[config.mk]
export PLATFORM = ihp-sg13g2
export DESIGN_NAME = fifo_wr_ctrl
export DESIGN_NICKNAME = d
export VERILOG_FILES = /design/src/rtl/fifo_pkg.sv /design/src/rtl/sync_ff.sv /design/src/rtl/fifo_wr_ctrl.sv
export SDC_FILE = /design/constraint.sdc
export NUM_CORES = 1
export LEC_CHECK = 0
export BUFFER_PORTS_ARGS = -buffer_cell sg13g2_buf_4
export CAP_MARGIN = 20
export CORE_UTILIZATION = 57
export DETAILED_ROUTE_END_ITERATION = 16
export GPL_TIMING_DRIVEN = 0
export PLACE_DENSITY = 0.91
export SYNTH_ARGS = -nofsm -noshare
export SYNTH_HDL_FRONTEND = slang
export SYNTH_SLANG_ARGS = --single-unit
export TNS_END_PERCENT = 5
[constraint.sdc]
create_clock -name clk -period 1.61 [get_ports clk]
set_input_delay 0.2415 -clock clk [delete_from_list [all_inputs] [get_ports clk]]
set_output_delay 0.2415 -clock clk [all_outputs]
set_load 0.005 [all_outputs]
[src/rtl/fifo_pkg.sv]
// Shared helpers for the async FIFO pointer logic: Gray/binary conversion and depth calculation.
package fifo_pkg;

    // Conversions operate on a zero-extended container, so they serve any pointer width up to GRAY_W.
    localparam int GRAY_W = 32;

    function automatic int fifo_depth(input int addr_w);
        return 1 << addr_w;
    endfunction

    function automatic logic [GRAY_W-1:0] bin2gray(input logic [GRAY_W-1:0] bin);
        return bin ^ (bin >> 1);
    endfunction

    function automatic logic [GRAY_W-1:0] gray2bin(input logic [GRAY_W-1:0] gray);
        logic [GRAY_W-1:0] bin;
        bin[GRAY_W-1] = gray[GRAY_W-1];
        for (int i = GRAY_W - 2; i >= 0; i--) begin
            bin[i] = bin[i+1] ^ gray[i];
        end
        return bin;
    endfunction

endpackage

[src/rtl/sync_ff.sv]
// N-stage, width-parametrised synchronizer flop chain with asynchronous active-low reset.
module sync_ff #(
    parameter int WIDTH  = 1,
    parameter int STAGES = 2
) (
    input  logic             clk,
    input  logic             arst_n,
    input  logic [WIDTH-1:0] d,
    output logic [WIDTH-1:0] q
);

    logic [WIDTH-1:0] chain [STAGES];

    always_ff @(posedge clk or negedge arst_n) begin
        if (!arst_n) begin
            for (int i = 0; i < STAGES; i++) begin
                chain[i] <= '0;
            end
        end else begin
            chain[0] <= d;
            for (int i = 1; i < STAGES; i++) begin
                chain[i] <= chain[i-1];
            end
        end
    end

    assign q = chain[STAGES-1];

endmodule

[src/rtl/fifo_wr_ctrl.sv]
// Write-side controller for the async FIFO: write pointer, read-pointer sync, fill/free and flags.
// Optional sticky overflow flag (ports ovf / ovf_clr) enabled by defining FIFO_WR_OVF_FLAG_EN.
module fifo_wr_ctrl
    import fifo_pkg::*;
#(
    parameter int ADDR_W      = 3,
    parameter int SYNC_STAGES = 2,
    parameter int AFULL_THR   = 6
) (
    input  logic              clk,
    input  logic              arst_n,
    input  logic              wr_en,
    input  logic [ADDR_W:0]   rptr_gray,
`ifdef FIFO_WR_OVF_FLAG_EN
    input  logic              ovf_clr,
    output logic              ovf,
`endif
    output logic              push,
    output logic [ADDR_W-1:0] wr_addr,
    output logic [ADDR_W:0]   wptr_gray,
    output logic              full,
    output logic              almost_full,
    output logic [ADDR_W:0]   used,
    output logic [ADDR_W:0]   free
);

    localparam int PTR_W = ADDR_W + 1;
    localparam int DEPTH = fifo_depth(ADDR_W);
    localparam logic [PTR_W-1:0] DEPTH_P = PTR_W'(DEPTH);
    localparam logic [PTR_W-1:0] AFULL_P = PTR_W'(AFULL_THR);
    localparam logic [PTR_W-1:0] ONE_P   = PTR_W'(1);

    logic [PTR_W-1:0] wptr_bin;
    logic [PTR_W-1:0] wptr_bin_nxt;
    logic [PTR_W-1:0] rptr_sync;
    logic [PTR_W-1:0] rptr_bin;

    sync_ff #(
        .WIDTH  (PTR_W),
        .STAGES (SYNC_STAGES)
    ) u_rptr_sync (
        .clk    (clk),
        .arst_n (arst_n),
        .d      (rptr_gray),
        .q      (rptr_sync)
    );

    assign rptr_bin     = PTR_W'(gray2bin(GRAY_W'(rptr_sync)));
    assign used         = wptr_bin - rptr_bin;
    assign free         = DEPTH_P - used;
    assign almost_full  = (used >= AFULL_P);

    // Full in Gray form: write pointer is one lap ahead, i.e. top two bits inverted, rest equal.
    // This matches used == DEPTH since wptr_gray always mirrors wptr_bin.
    assign full         = (wptr_gray == {~rptr_sync[PTR_W-1 -: 2], rptr_sync[PTR_W-3:0]});

    // Gated by arst_n so no RAM write can slip through while reset is asserted.
    assign push         = wr_en & ~full & arst_n;
    assign wr_addr      = wptr_bin[ADDR_W-1:0];
    assign wptr_bin_nxt = wptr_bin + ONE_P;

    // Gray pointer is its own flop so the read domain never samples a combinational glitch.
    always_ff @(posedge clk or negedge arst_n) begin
        if (!arst_n) begin
            wptr_bin  <= '0;
            wptr_gray <= '0;
        end else if (push) begin
            wptr_bin  <= wptr_bin_nxt;
            wptr_gray <= PTR_W'(bin2gray(GRAY_W'(wptr_bin_nxt)));
        end
    end

`ifdef FIFO_WR_OVF_FLAG_EN
    // Set has priority over clear so a coincident overflow is never lost.
    always_ff @(posedge clk or negedge arst_n) begin
        if (!arst_n) begin
            ovf <= 1'b0;
        end else if (wr_en && full) begin
            ovf <= 1'b1;
        end else if (ovf_clr) begin
            ovf <= 1'b0;
        end
    end
`endif

endmodule

[ihp-sg13g2_excerpts/config.mk]
# Some lines of ihp-sg13g2/config.mk
# The design's config.mk overrides what is set with ?=.
export DONT_USE_CELLS += \
sg13g2_lgcp_1 \
sg13g2_sighold \
sg13g2_slgcp_1 \
sg13g2_dfrbp_2
export IO_PLACER_V ?= Metal2
export IO_PLACER_H ?= Metal3
export CORE_MARGIN ?= 17.5
export PLACE_DENSITY ?= 0.65
export MIN_ROUTING_LAYER    ?= Metal2
export MAX_ROUTING_LAYER    ?= Metal5
[ihp-sg13g2_excerpts/tech.lef]
# Some lines of ihp-sg13g2/lef/sg13g2_tech.lef
LAYER Metal2
  TYPE ROUTING ;
  DIRECTION VERTICAL ;
  PITCH 0.48 ;
  WIDTH 0.20 ;
END Metal2
LAYER Metal3
  TYPE ROUTING ;
  DIRECTION HORIZONTAL ;
  PITCH 0.42 ;
  WIDTH 0.20 ;
END Metal3
LAYER Metal4
  TYPE ROUTING ;
  DIRECTION VERTICAL ;
  PITCH 0.48 ;
  WIDTH 0.20 ;
END Metal4
LAYER Metal5
  TYPE ROUTING ;
  DIRECTION HORIZONTAL ;
  PITCH 0.42 ;
  WIDTH 0.20 ;
END Metal5
# Some lines of ihp-sg13g2/lef/sg13g2_stdcell.lef
SITE CoreSite
  CLASS CORE ;
  SIZE 0.48 BY 3.78 ;
END CoreSite
[ihp-sg13g2_excerpts/setRC.tcl]
# Some lines of ihp-sg13g2/setRC.tcl
# kohm/um and pF/um, for estimates until the routed wires are extracted.
set_layer_rc -layer Metal2 -resistance 2.53519E-03 -capacitance 1.69121E-04
set_layer_rc -layer Metal3 -resistance 1.54329E-03 -capacitance 1.82832E-04
set_layer_rc -layer Metal4 -resistance 6.31424E-04 -capacitance 1.66454E-04
set_layer_rc -layer Metal5 -resistance 6.84051E-04 -capacitance 8.57431E-05
set_wire_rc -signal -resistance 2.07259E-03 -capacitance 1.73072E-04
set_wire_rc -clock -resistance 2.48603E-03 -capacitance 1.44812E-04
[ihp-sg13g2_excerpts/cells.lib]
/* Excerpt of the cell library that the flow read, with its values unchanged. It holds, for a
   selection of cell families, the type with the most instances after synthesis of run 1. It also
   covers part of the worst setup path after synthesis of run 1. Some of that path's arcs have their
   delay table, with only the index points near the path's slews and loads. Of an arc's conditions,
   only those that set its delay on the path are kept. Everything else is left out. */
/* ihp-sg13g2/lib/sg13g2_stdcell_typ_1p20V_25C.lib */
library (sg13g2_stdcell_typ_1p20V_25C) {
  delay_model : table_lookup;
  capacitive_load_unit (1,pf);
  leakage_power_unit : "1pW";
  time_unit : "1ns";
  voltage_unit : "1V";
  nom_temperature : 25;
  nom_voltage : 1.2;
  operating_conditions (sg13g2_stdcell_typ_1p20V_25C) {
    process : 1;
    temperature : 25;
    voltage : 1.2;
  }
  lu_table_template (TIMING_DELAY_7x7ds1) {
    variable_1 : input_net_transition;
    variable_2 : total_output_net_capacitance;
  }
  cell (sg13g2_a21oi_1) {
    area : 9.072;
    cell_leakage_power : 114.477;
    pin (Y) {
      direction : "output";
      function : "!((A1*A2)+B1)";
    }
    pin (A1) {
      direction : "input";
      capacitance : 0.00301392;
      rise_capacitance : 0.00298592;
      fall_capacitance : 0.00304192;
    }
    pin (A2) {
      direction : "input";
      capacitance : 0.00304949;
      rise_capacitance : 0.00309582;
      fall_capacitance : 0.00300316;
    }
    pin (B1) {
      direction : "input";
      capacitance : 0.00287829;
      rise_capacitance : 0.0029488;
      fall_capacitance : 0.00280779;
    }
  }
  cell (sg13g2_a221oi_1) {
    area : 14.5152;
    pin (Y) {
      direction : "output";
      function : "!((A1*A2)+(B1*B2)+C1)";
      timing () {
        related_pin : "B2";
        timing_sense : negative_unate;
        timing_type : combinational;
        when : "(A1 * !A2 * B1 * !C1)";
        cell_fall (TIMING_DELAY_7x7ds1) {
          index_1 ("0.0186, 0.0966, 0.174");
          index_2 ("0.001, 0.0234");
          values ( \
            "0.0498867, 0.144557", \
            "0.0800068, 0.18212", \
            "0.100425, 0.214726" \
          );
        }
      }
      timing () {
        related_pin : "C1";
        timing_sense : negative_unate;
        timing_type : combinational;
        when : "(!A1 * !A2 * B1 * !B2)";
        cell_rise (TIMING_DELAY_7x7ds1) {
          index_1 ("0.0186, 0.0966");
          index_2 ("0.001, 0.0234");
          values ( \
            "0.0608354, 0.227885", \
            "0.0892334, 0.26018" \
          );
        }
      }
    }
    pin (A1) {
      direction : "input";
      capacitance : 0.00296655;
      rise_capacitance : 0.00294125;
      fall_capacitance : 0.00299185;
    }
    pin (A2) {
      direction : "input";
      capacitance : 0.00300247;
      rise_capacitance : 0.00305076;
      fall_capacitance : 0.00295419;
    }
    pin (B1) {
      direction : "input";
      capacitance : 0.00292453;
      rise_capacitance : 0.00291621;
      fall_capacitance : 0.00293285;
    }
    pin (B2) {
      direction : "input";
      capacitance : 0.00302059;
      rise_capacitance : 0.00308525;
      fall_capacitance : 0.00295594;
    }
    pin (C1) {
      direction : "input";
      capacitance : 0.0028559;
      rise_capacitance : 0.00293337;
      fall_capacitance : 0.00277843;
    }
  }
  cell (sg13g2_buf_16) {
    area : 45.36;
    pin (X) {
      direction : "output";
      function : "A";
      timing () {
        related_pin : "A";
        timing_sense : positive_unate;
        timing_type : combinational;
        cell_rise (TIMING_DELAY_7x7ds1) {
          index_1 ("0.0186, 0.0966");
          index_2 ("0.001, 0.3744, 0.624");
          values ( \
            "0.0559696, 0.129942, 0.174003", \
            "0.09361, 0.168776, 0.212744" \
          );
        }
      }
    }
    pin (A) {
      direction : "input";
      capacitance : 0.0170499;
      rise_capacitance : 0.0173358;
      fall_capacitance : 0.016764;
    }
  }
  cell (sg13g2_dfrbpq_1) {
    area : 48.9888;
    cell_leakage_power : 510.516;
    pin (Q) {
      direction : "output";
      function : "IQ";
      timing () {
        related_pin : "CLK";
        timing_sense : non_unate;
        timing_type : rising_edge;
        cell_rise (TIMING_DELAY_7x7ds1) {
          index_1 ("0.0186, 0.0966, 0.174");
          index_2 ("0.001, 0.0234");
          values ( \
            "0.156312, 0.221556", \
            "0.193883, 0.259702", \
            "0.219552, 0.28525" \
          );
        }
      }
    }
    pin (CLK) {
      direction : "input";
      capacitance : 0.00276968;
      rise_capacitance : 0.00296935;
      fall_capacitance : 0.00253673;
    }
    pin (D) {
      direction : "input";
      capacitance : 0.00141962;
      rise_capacitance : 0.00140953;
      fall_capacitance : 0.00142972;
    }
    pin (RESET_B) {
      direction : "input";
      capacitance : 0.00508666;
      rise_capacitance : 0.00509659;
      fall_capacitance : 0.00507838;
    }
    ff (IQ,IQN) {
      clear : "RESET_B'";
      clocked_on : "CLK";
      next_state : "D";
    }
  }
  cell (sg13g2_nor2_1) {
    area : 7.2576;
    cell_leakage_power : 82.9235;
    pin (Y) {
      direction : "output";
      function : "!(A+B)";
    }
    pin (A) {
      direction : "input";
      capacitance : 0.00304068;
      rise_capacitance : 0.00301218;
      fall_capacitance : 0.00306918;
    }
    pin (B) {
      direction : "input";
      capacitance : 0.00291906;
      rise_capacitance : 0.00299277;
      fall_capacitance : 0.00284534;
    }
  }
  cell (sg13g2_o21ai_1) {
    area : 9.072;
    cell_leakage_power : 126.64;
    pin (Y) {
      direction : "output";
      function : "!((A1+A2)*B1)";
    }
    pin (A1) {
      direction : "input";
      capacitance : 0.00337155;
      rise_capacitance : 0.00346418;
      fall_capacitance : 0.00327892;
    }
    pin (A2) {
      direction : "input";
      capacitance : 0.0033406;
      rise_capacitance : 0.00352754;
      fall_capacitance : 0.00315366;
    }
    pin (B1) {
      direction : "input";
      capacitance : 0.00320963;
      rise_capacitance : 0.00329962;
      fall_capacitance : 0.00311964;
    }
  }
  cell (sg13g2_xnor2_1) {
    area : 14.5152;
    cell_leakage_power : 194.767;
    pin (Y) {
      direction : "output";
      function : "!(A^B)";
      timing () {
        related_pin : "A";
        timing_sense : non_unate;
        timing_type : combinational;
        cell_rise (TIMING_DELAY_7x7ds1) {
          index_1 ("0.0186, 0.0966, 0.174");
          index_2 ("0.001, 0.0234, 0.039");
          values ( \
            "0.0543961, 0.186415, 0.276347", \
            "0.0819378, 0.218583, 0.308879", \
            "0.0990472, 0.246367, 0.337443" \
          );
        }
      }
    }
    pin (A) {
      direction : "input";
      capacitance : 0.00562179;
      rise_capacitance : 0.00565498;
      fall_capacitance : 0.0055886;
    }
    pin (B) {
      direction : "input";
      capacitance : 0.00508831;
      rise_capacitance : 0.00510961;
      fall_capacitance : 0.00506701;
    }
  }
}
### Use of the excerpt's cells after synthesis of run 1

Cells by type
* xnor2_1: count 17, total area 246.8 µm²
* o21ai_1: count 17, total area 154.2 µm²
* nor2_1: count 16, total area 116.1 µm²
* dfrbpq_1: count 15, total area 734.8 µm²
* a21oi_1: count 11, total area 99.8 µm²
* a221oi_1: count 8, total area 116.1 µm²
* buf_16: count 2, total area 90.7 µm²
* types not in the excerpt (21): count 73, total area 703.9 µm²
* total: count 159, total area 2262.5 µm²

### Worst setup path after synthesis of run 1, arc by arc

No wires, ideal clock.

* path type: register -> output
* clock arrival at the launching flip-flop: 0.0000 ns

Arc by arc
* dfrbpq_1: timing arc CLK->Q, edges rise->rise, input slew 0.0000 ns, fanout 1, load 0.0173 pF, cell delay 0.1948 ns, arrival at the output 0.1948 ns
* buf_16: timing arc A->X, edges rise->rise, input slew 0.0798 ns, fanout 10, load 0.0403 pF, cell delay 0.0934 ns, arrival at the output 0.2882 ns
* xnor2_1: timing arc A->Y, edges rise->rise, input slew 0.0267 ns, fanout 6, load 0.0226 pF, cell delay 0.1853 ns, arrival at the output 0.4735 ns
* xnor2_1: timing arc B->Y, edges rise->rise, input slew 0.2137 ns, fanout 5, load 0.0186 pF, cell delay 0.2301 ns, arrival at the output 0.7037 ns
* a21o_2: timing arc A2->X, edges rise->rise, input slew 0.2040 ns, fanout 2, load 0.0060 pF, cell delay 0.1659 ns, arrival at the output 0.8696 ns
* a221oi_1: timing arc B2->Y, edges rise->fall, input slew 0.0348 ns, fanout 1, load 0.0028 pF, cell delay 0.0638 ns, arrival at the output 0.9334 ns
* a221oi_1: timing arc C1->Y, edges fall->rise, input slew 0.0730 ns, fanout 1, load 0.0051 pF, cell delay 0.1118 ns, arrival at the output 1.0452 ns
* xnor2_1: timing arc B->Y, edges rise->rise, input slew 0.1341 ns, fanout 1, load 0.0050 pF, cell delay 0.1230 ns, arrival at the output 1.1681 ns

* data arrival time: 1.1681 ns
* data required time: 1.3685 ns
* slack: 0.2004 ns

==> run_results.csv, run 1 <==
group,metric,value,unit
worst_setup_path,cpPeakStageDelay,0.25,ns
routing,wirelength,6190,µm
place,portBuffers,24,
yosys,ys_top_cells_by_count,"o21ai_1, xnor2_1, nor2_1",
worst_setup_path,start_kind,"flip-flop",
routing,dr_total_vias,1557,
worst_setup_path,cp.arrival,1.52,ns
routing,ant_nets,0,
sta,slew_headroom,88.4,%
pwr,power_density,753,mW/mm²
global_route,globalRouteOverflowTotal,0,
sta,final.setup.tns,-0.270,ns
yosys,synth_top_area_share,32.5,%
floorplanning,nWellTaps,0,
run_status,status,"complete, but fails checks",
cells_and_area,antenna_cells,0,
routing,dr.pass1.iters,4,
sta,rsz0062_at_grt,"true",
cts,tritoncts,"built",
yosys,synth_cells,159,
yosys,seq_area_frac_synth,32.5,%
worst_setup_path,r2r_slack,0.19,ns
cells_and_area,nets,234,
cells_and_area,area_growth,32.1,%
routing,route.detailed.drc,0,
min_path,min_path_type,"in -> reg",
cts,cts_buffers,5,
yosys,synth_cell_types,28,
routing,routed_via_density,6.89,
worst_setup_path,cp.required,1.37,ns
sta,setup_viol,5,
cts,htreeDepth,2,
worst_setup_path,critPathMaxFanout,5,
global_route,grt_pass1_wl,8940,µm
yosys,synth.area.top_cells,"dfrbpq_1, xnor2_1, o21ai_1, a221oi_1, nor2_1",
min_path,worstHoldPathCells,1,
sta,hold_violations,0,
cells_and_area,drive_above_1_share,27.9,%
cts,clockBufferDepth,2,
run_status,violations,"setup timing",
routing,avgRoutedWirePerCell,27.4,µm
cts,ctsHoldBuffers,0,
sta,fin_crit,1.76,ns
yosys,ys_warn_count,1,
sta,fin_ws,-0.147,ns
floorplanning,fp.coreArea,0.00377,mm²
worst_setup_path,reg2regPathDepth,10,
yosys,ys_ff_latch,15,
worst_setup_path,path_class,"reg -> out",
sta,drv_fanout,0,
global_route,grt_max_degree,9,
sta,worstMarginPinSlew,0.292,ns
sta,fin_worst_skew,0.00868,ns
place,gp_congestion,0.508,
floorplanning,floorplan.rows,16,
sta,max_freq,569,MHz
cts,cts_sinks,15,
job,drv_cap,0,
yosys,yosysTopAreaCell,"dfrbpq_1",
cts,clkLatencyLatePin,0.17,ns
worst_setup_path,slowest_stage,"xnor2_1",
sta,finalCritPeriodShare,109,%
global_route,grt.total_usage,8.35,%
floorplanning,start_util,60.0,%
place,dpl.hpwl,3980,µm
routing,initialDrtViolationCount,234,
pwr,p_leak,77.4,nW
floorplanning,die_x,98.0,µm
sta,drv_slew,0,
floorplanning,die_h,98.0,µm
yosys,ys.flop_type,"dfrbpq_1",
global_route,grt_pass1_vias,1389,
sta,hold_ws,0.156,ns
cts,cts-root-buf,"buf_2",
yosys,synthesis.nets,166,
yosys,synth_area,0.00226,mm²
yosys,avgSynthCellArea,14.2,µm²
floorplanning,fp.dieArea,0.00960,mm²
worst_setup_path,end_kind,"output port",
cells_and_area,fillers,137,
pwr,ir_drop,5.45,mV
global_route,grt_antenna_before_repair,0,
worst_setup_path,cp_cell_sequence,"xnor2_1 -> buf_2 -> xnor2_1 -> a22oi_1 -> a221oi_1 -> a221oi_1 -> a21oi_1 -> buf_4",
floorplanning,io_pins,25,
cts,cts.clk_slew.worst_paths,0.05,ns
critical path: cells and delay by family (launching register included):
family,cells,cell delay (ns)
xor+xnor,2,0.35
compound gates,4,0.53
flops,1,0.22
buf+inv,2,0.23
metrics by stage:
| stage | power (mW) | area [µm²] | utilization (%) | setup slack, ns | std cells |
|---|---|---|---|---|---|
| final | 2.25 | 2990 | 79.2 | -0.147 | 226 |
| after global routing | 2.38 | 2990 | 79.2 | -0.233 | 226 |
| after CTS | 2.13 | 2960 | 78.3 | -0.0893 | 217 |
| after detailed placement | 1.92 | 2720 | 72.1 | -0.302 | 198 |
| after global placement | 1.83 | 2610 | 69.2 | -0.00536 | 183 |
| after floorplan | 1.35 | 2260 | - | 0.200 | 159 |
placed cells by master (no fill, tap or decap), drive strengths merged:
cell type,Yosys,routed
a21oi,11,11
nand3,4,4
mux2,3,3
inv,9,10
and3,1,1
dfrbpq,15,15
nor2b,1,1
xor2,5,5
or2,4,4
a221oi,8,8
a22oi,2,2
nand4,4,4
nand2,10,10
a21o,2,2
nand2b,5,5
nor2,16,16
buf,14,80
and2,2,2
nor3,5,5
xnor2,17,17
nor4,4,4
o21ai,17,17
layer usage:
layer / up-vias / track usage, % / wire length, µm
Metal1: 693 / - / -
Metal2: 691 / 22.1 / 2940
Metal3: 168 / 11.9 / 2370
Metal4: 5 / 0.943 / 856
Metal5: - / 0 / 31
logic make-up (layout without fill, tap and decap cells):
kind of cell / count (synthesis) / count (layout) / share of synthesized area (%)
and+or+nand+nor: 56 / 56 / 21.2
DFF: 15 / 15 / 32.5
AOI/OAI and AO/OA: 40 / 40 / 18.5
xor gates and xnor gates: 22 / 22 / 14.1
buffers and inverters: 23 / 90 / 11.3
muxes: 3 / 3 / 2.41
registers in the layout (all words and copies together), names as in the netlist:
name,count
wptr_bin,3
wptr_gray,4
u_rptr_sync.chain,4
u_rptr_sync.q,4
power by group:
part	internal, mW	total, mW	switching [mW]
clock network	0.0633	0.143	0.0797
registers	0.629	0.681	0.0520
logic	0.725	1.43	0.701
timing repair:
action / in CTS / in global routing
pin swaps: 9 / 12
endpoints found under the setup margin: 10 / 8
endpoints found under the hold margin: 0 / 0
setup buffers: 14 / 11
resized for setup: 26 / 11
worst paths after layout:
check,startpoint,to
worst max-delay path,u_rptr_sync.q[2],almost_full
worst min-delay path,rptr_gray[2],u_rptr_sync.chain[6]
worst max register to register,wptr_gray[3],wptr_gray[3]
worst min register to register,u_rptr_sync.chain[7],u_rptr_sync.q[3]
max in group asynchronous,arst_n,u_rptr_sync.chain[4]
min in group asynchronous,arst_n,wptr_gray[3]
area by class of cell:
class                           instances  area, µm²  share of cell area, %
Inverter                                9       61.7                   2.06
Multi-Input combinational cell        121       1310                   44.0
Clock inverter                          1       5.44                  0.182
Timing Repair Buffer                   63        708                   23.7
Clock buffer                            5       45.4                   1.52
Buffer                                 12        114                   3.83
Sequential cell                        15        740                   24.8
No activity file was read; power rests on OpenSTA's default activity.
==> run 2: changes to the inputs <==
--- a/config.mk
+++ b/config.mk
@@ -10,6 +10,7 @@
 export CORE_UTILIZATION = 57
 export DETAILED_ROUTE_END_ITERATION = 16
 export GPL_TIMING_DRIVEN = 0
+export MAX_ROUTING_LAYER = Metal4
 export PLACE_DENSITY = 0.91
 export SYNTH_ARGS = -nofsm -noshare
 export SYNTH_HDL_FRONTEND = slang
==> run_results.csv, run 2 (same netlist as run 1, synthesis figures left out) <==
group,metric,value,unit
sta,setup_viol,3,
sta,drv_fanout,0,
cts,cts-root-buf,"buf_2",
sta,rsz0062_at_grt,"true",
global_route,grt_max_degree,9,
cts,cts.clk_slew.worst_paths,0.05,ns
pwr,seqPwrFrac,30.4,%
pwr,ir_drop,6.01,mV
routing,ant_nets,0,
sta,fin_worst_skew,0.00706,ns
global_route,grt_antenna_before_repair,0,
sta,worstMarginPinSlew,0.252,ns
cts,tritoncts,"built",
place,gp_congestion,0.631,
cells_and_area,antenna_cells,0,
pwr,power_density,756,mW/mm²
worst_setup_path,cp.arrival,1.53,ns
worst_setup_path,critPathMaxFanout,5,
routing,avgRoutedWirePerCell,27.7,µm
global_route,grt_pass1_wl,9000,µm
cells_and_area,layout_commonest_cell,"buf_4",
cells_and_area,drive_above_1_share,28.0,%
floorplanning,nWellTaps,0,
min_path,min_path_type,"in -> reg",
worst_setup_path,end_kind,"output port",
pwr,combinationalPowerShare,62.9,%
routing,route.detailed.drc,0,
job,drv_cap,0,
cells_and_area,layout_common_cells,"buf_4, buf_1, o21ai_1, xnor2_1",
pwr,switchingPower,0.835,mW
cts,cts_sinks,15,
min_path,hold_start,"rptr_gray[2]",
pwr,clkPwrFrac,6.7,%
worst_setup_path,start_kind,"flip-flop",
cts,clkLatencyLatePin,0.18,ns
pwr,p_leak,77.2,nW
place,pre_cts_ws,-0.302,ns
routing,wirelength,6220,µm
floorplanning,die_x,98.0,µm
worst_setup_path,cp.required,1.37,ns
worst_setup_path,path_class,"reg -> out",
sta,fin_ws,-0.165,ns
floorplanning,io_pins,25,
floorplanning,fp.coreArea,0.00377,mm²
sta,hold_violations,0,
min_path,worstHoldPathCells,1,
sta,fin_crit,1.77,ns
routing,dr_total_vias,1600,
place,place_inst,198,
floorplanning,start_util,60.0,%
cells_and_area,area_growth,31.6,%
routing,wl_metal4,926,µm
floorplanning,fp.dieArea,0.00960,mm²
worst_setup_path,crit_start,"u_rptr_sync.q[3]",
routing,metal3WireLength,2450,µm
routing,dr.pass1.iters,4,
global_route,globalRouteOverflowTotal,0,
cts,htreeDepth,2,
worst_setup_path,r2r_start,"wptr_gray[3]",
global_route,grt_pass1_vias,1405,
routing,metal2_length,2840,µm
cells_and_area,seq_area,742,µm²
floorplanning,floorplan.rows,16,
cells_and_area,nets,233,
cts,clockBufferDepth,2,
cells_and_area,multi_input_area,0.00131,mm²
pwr,power.internal,1.42,mW
run_status,status,"complete, but fails checks",
floorplanning,die_h,98.0,µm
sta,drv_slew,0,
cts,cts_buffers,5,
place,portBuffers,24,
routing,initialDrtViolationCount,326,
worst_setup_path,reg2regPathDepth,10,
sta,slew_headroom,89.9,%
run_status,violations,"setup timing",
cells_and_area,finalNonFillerCells,225,
sta,max_freq,563,MHz
pwr,netSwitchingFraction,37.1,%
place,dpl_cell_area,0.00272,mm²
place,dpl.hpwl,3980,µm
global_route,grt.total_usage,11.7,%
cts,ctsHoldBuffers,0,
cells_and_area,design_area,0.00298,mm²
cells_and_area,fillers,140,
routing,routed_via_density,7.11,
sta,finalCritPeriodShare,110,%
## run 2: changes by cell type in the layout (fill, tap and decap cells not counted)
| cell | change |
|---|---|
| dfrbpq_2 | +1 |
| dfrbpq_1 | -1 |
| inv_2 | +1 |
| buf_2 | -1 |
| inv_4 | -1 |
## run 2: layout make-up
class / instances / share of cell area, %
buffer: 11 / 3.53
clock buffer: 5 / 1.52
sequential: 15 / 24.9
timing repair buffer: 63 / 23.8
multi-input combinational: 121 / 44.1
inverter: 9 / 1.95
clock inverter: 1 / 0.183
## run 2: worst paths after layout
path	slack (ns)	endpoint
setup / recovery	-0.16	almost_full
hold / removal	0.15	u_rptr_sync.chain[6]
setup reg to reg	0.15	wptr_gray[3]
hold reg to reg	0.20	u_rptr_sync.q[3]
max in group asynchronous	0.84	wptr_bin[0]
min in group asynchronous	0.23	wptr_gray[3]
## run 2: power groups by stage
stage          Clock, mW  Sequential (mW)  Combinational (mW)
6_report           0.152            0.683                1.42
5_1_grt            0.165            0.693                1.52
4_1_cts            0.141            0.677                1.32
3_5_place_dp           0            0.681                1.24
3_3_place_gp           0            0.673                1.16
2_1_floorplan          0            0.670               0.685
## run 2: repair_timing
| item | in CTS | in global routing |
|---|---|---|
| pin swaps | 9 | 12 |
| setup endpoints to repair | 10 | 8 |
| setup buffers | 14 | 11 |
| resized for setup | 26 | 11 |
## run 2: layer usage
layer | global-route usage (%) | share of wire (%) | up-vias
Metal5 | - | 0 | -
Metal4 | 0.943 | 15 | 0
Metal3 | 11.9 | 39 | 182
Metal2 | 22.2 | 46 | 726
Metal1 | - | - | 692
## run 2: worst max-delay path, cell delays in order, from the launching register on
cell and delay, ns:
dfrbpq_2 0.23, xnor2_1 0.11, buf_2 0.13, xnor2_1 0.23, buf_1 0.13, buf_1 0.07, buf_1 0.06, buf_1 0.06
buf_1 0.06, a21oi_1 0.06, a21oi_1 0.09, buf_4 0.11
## run 2: stage by stage
stage,hold slack (ns),utilization (%),TNS [ns],power (mW)
after detailed placement,0.187,72.1,-0.694,1.92
final,0.145,78.9,-0.373,2.25
after CTS,0.156,78.3,-0.214,2.13
after global placement,0.184,69.2,-0.00536,1.83
after floorplan,0.184,-,0,1.35
after global routing,0.131,78.9,-1.05,2.38
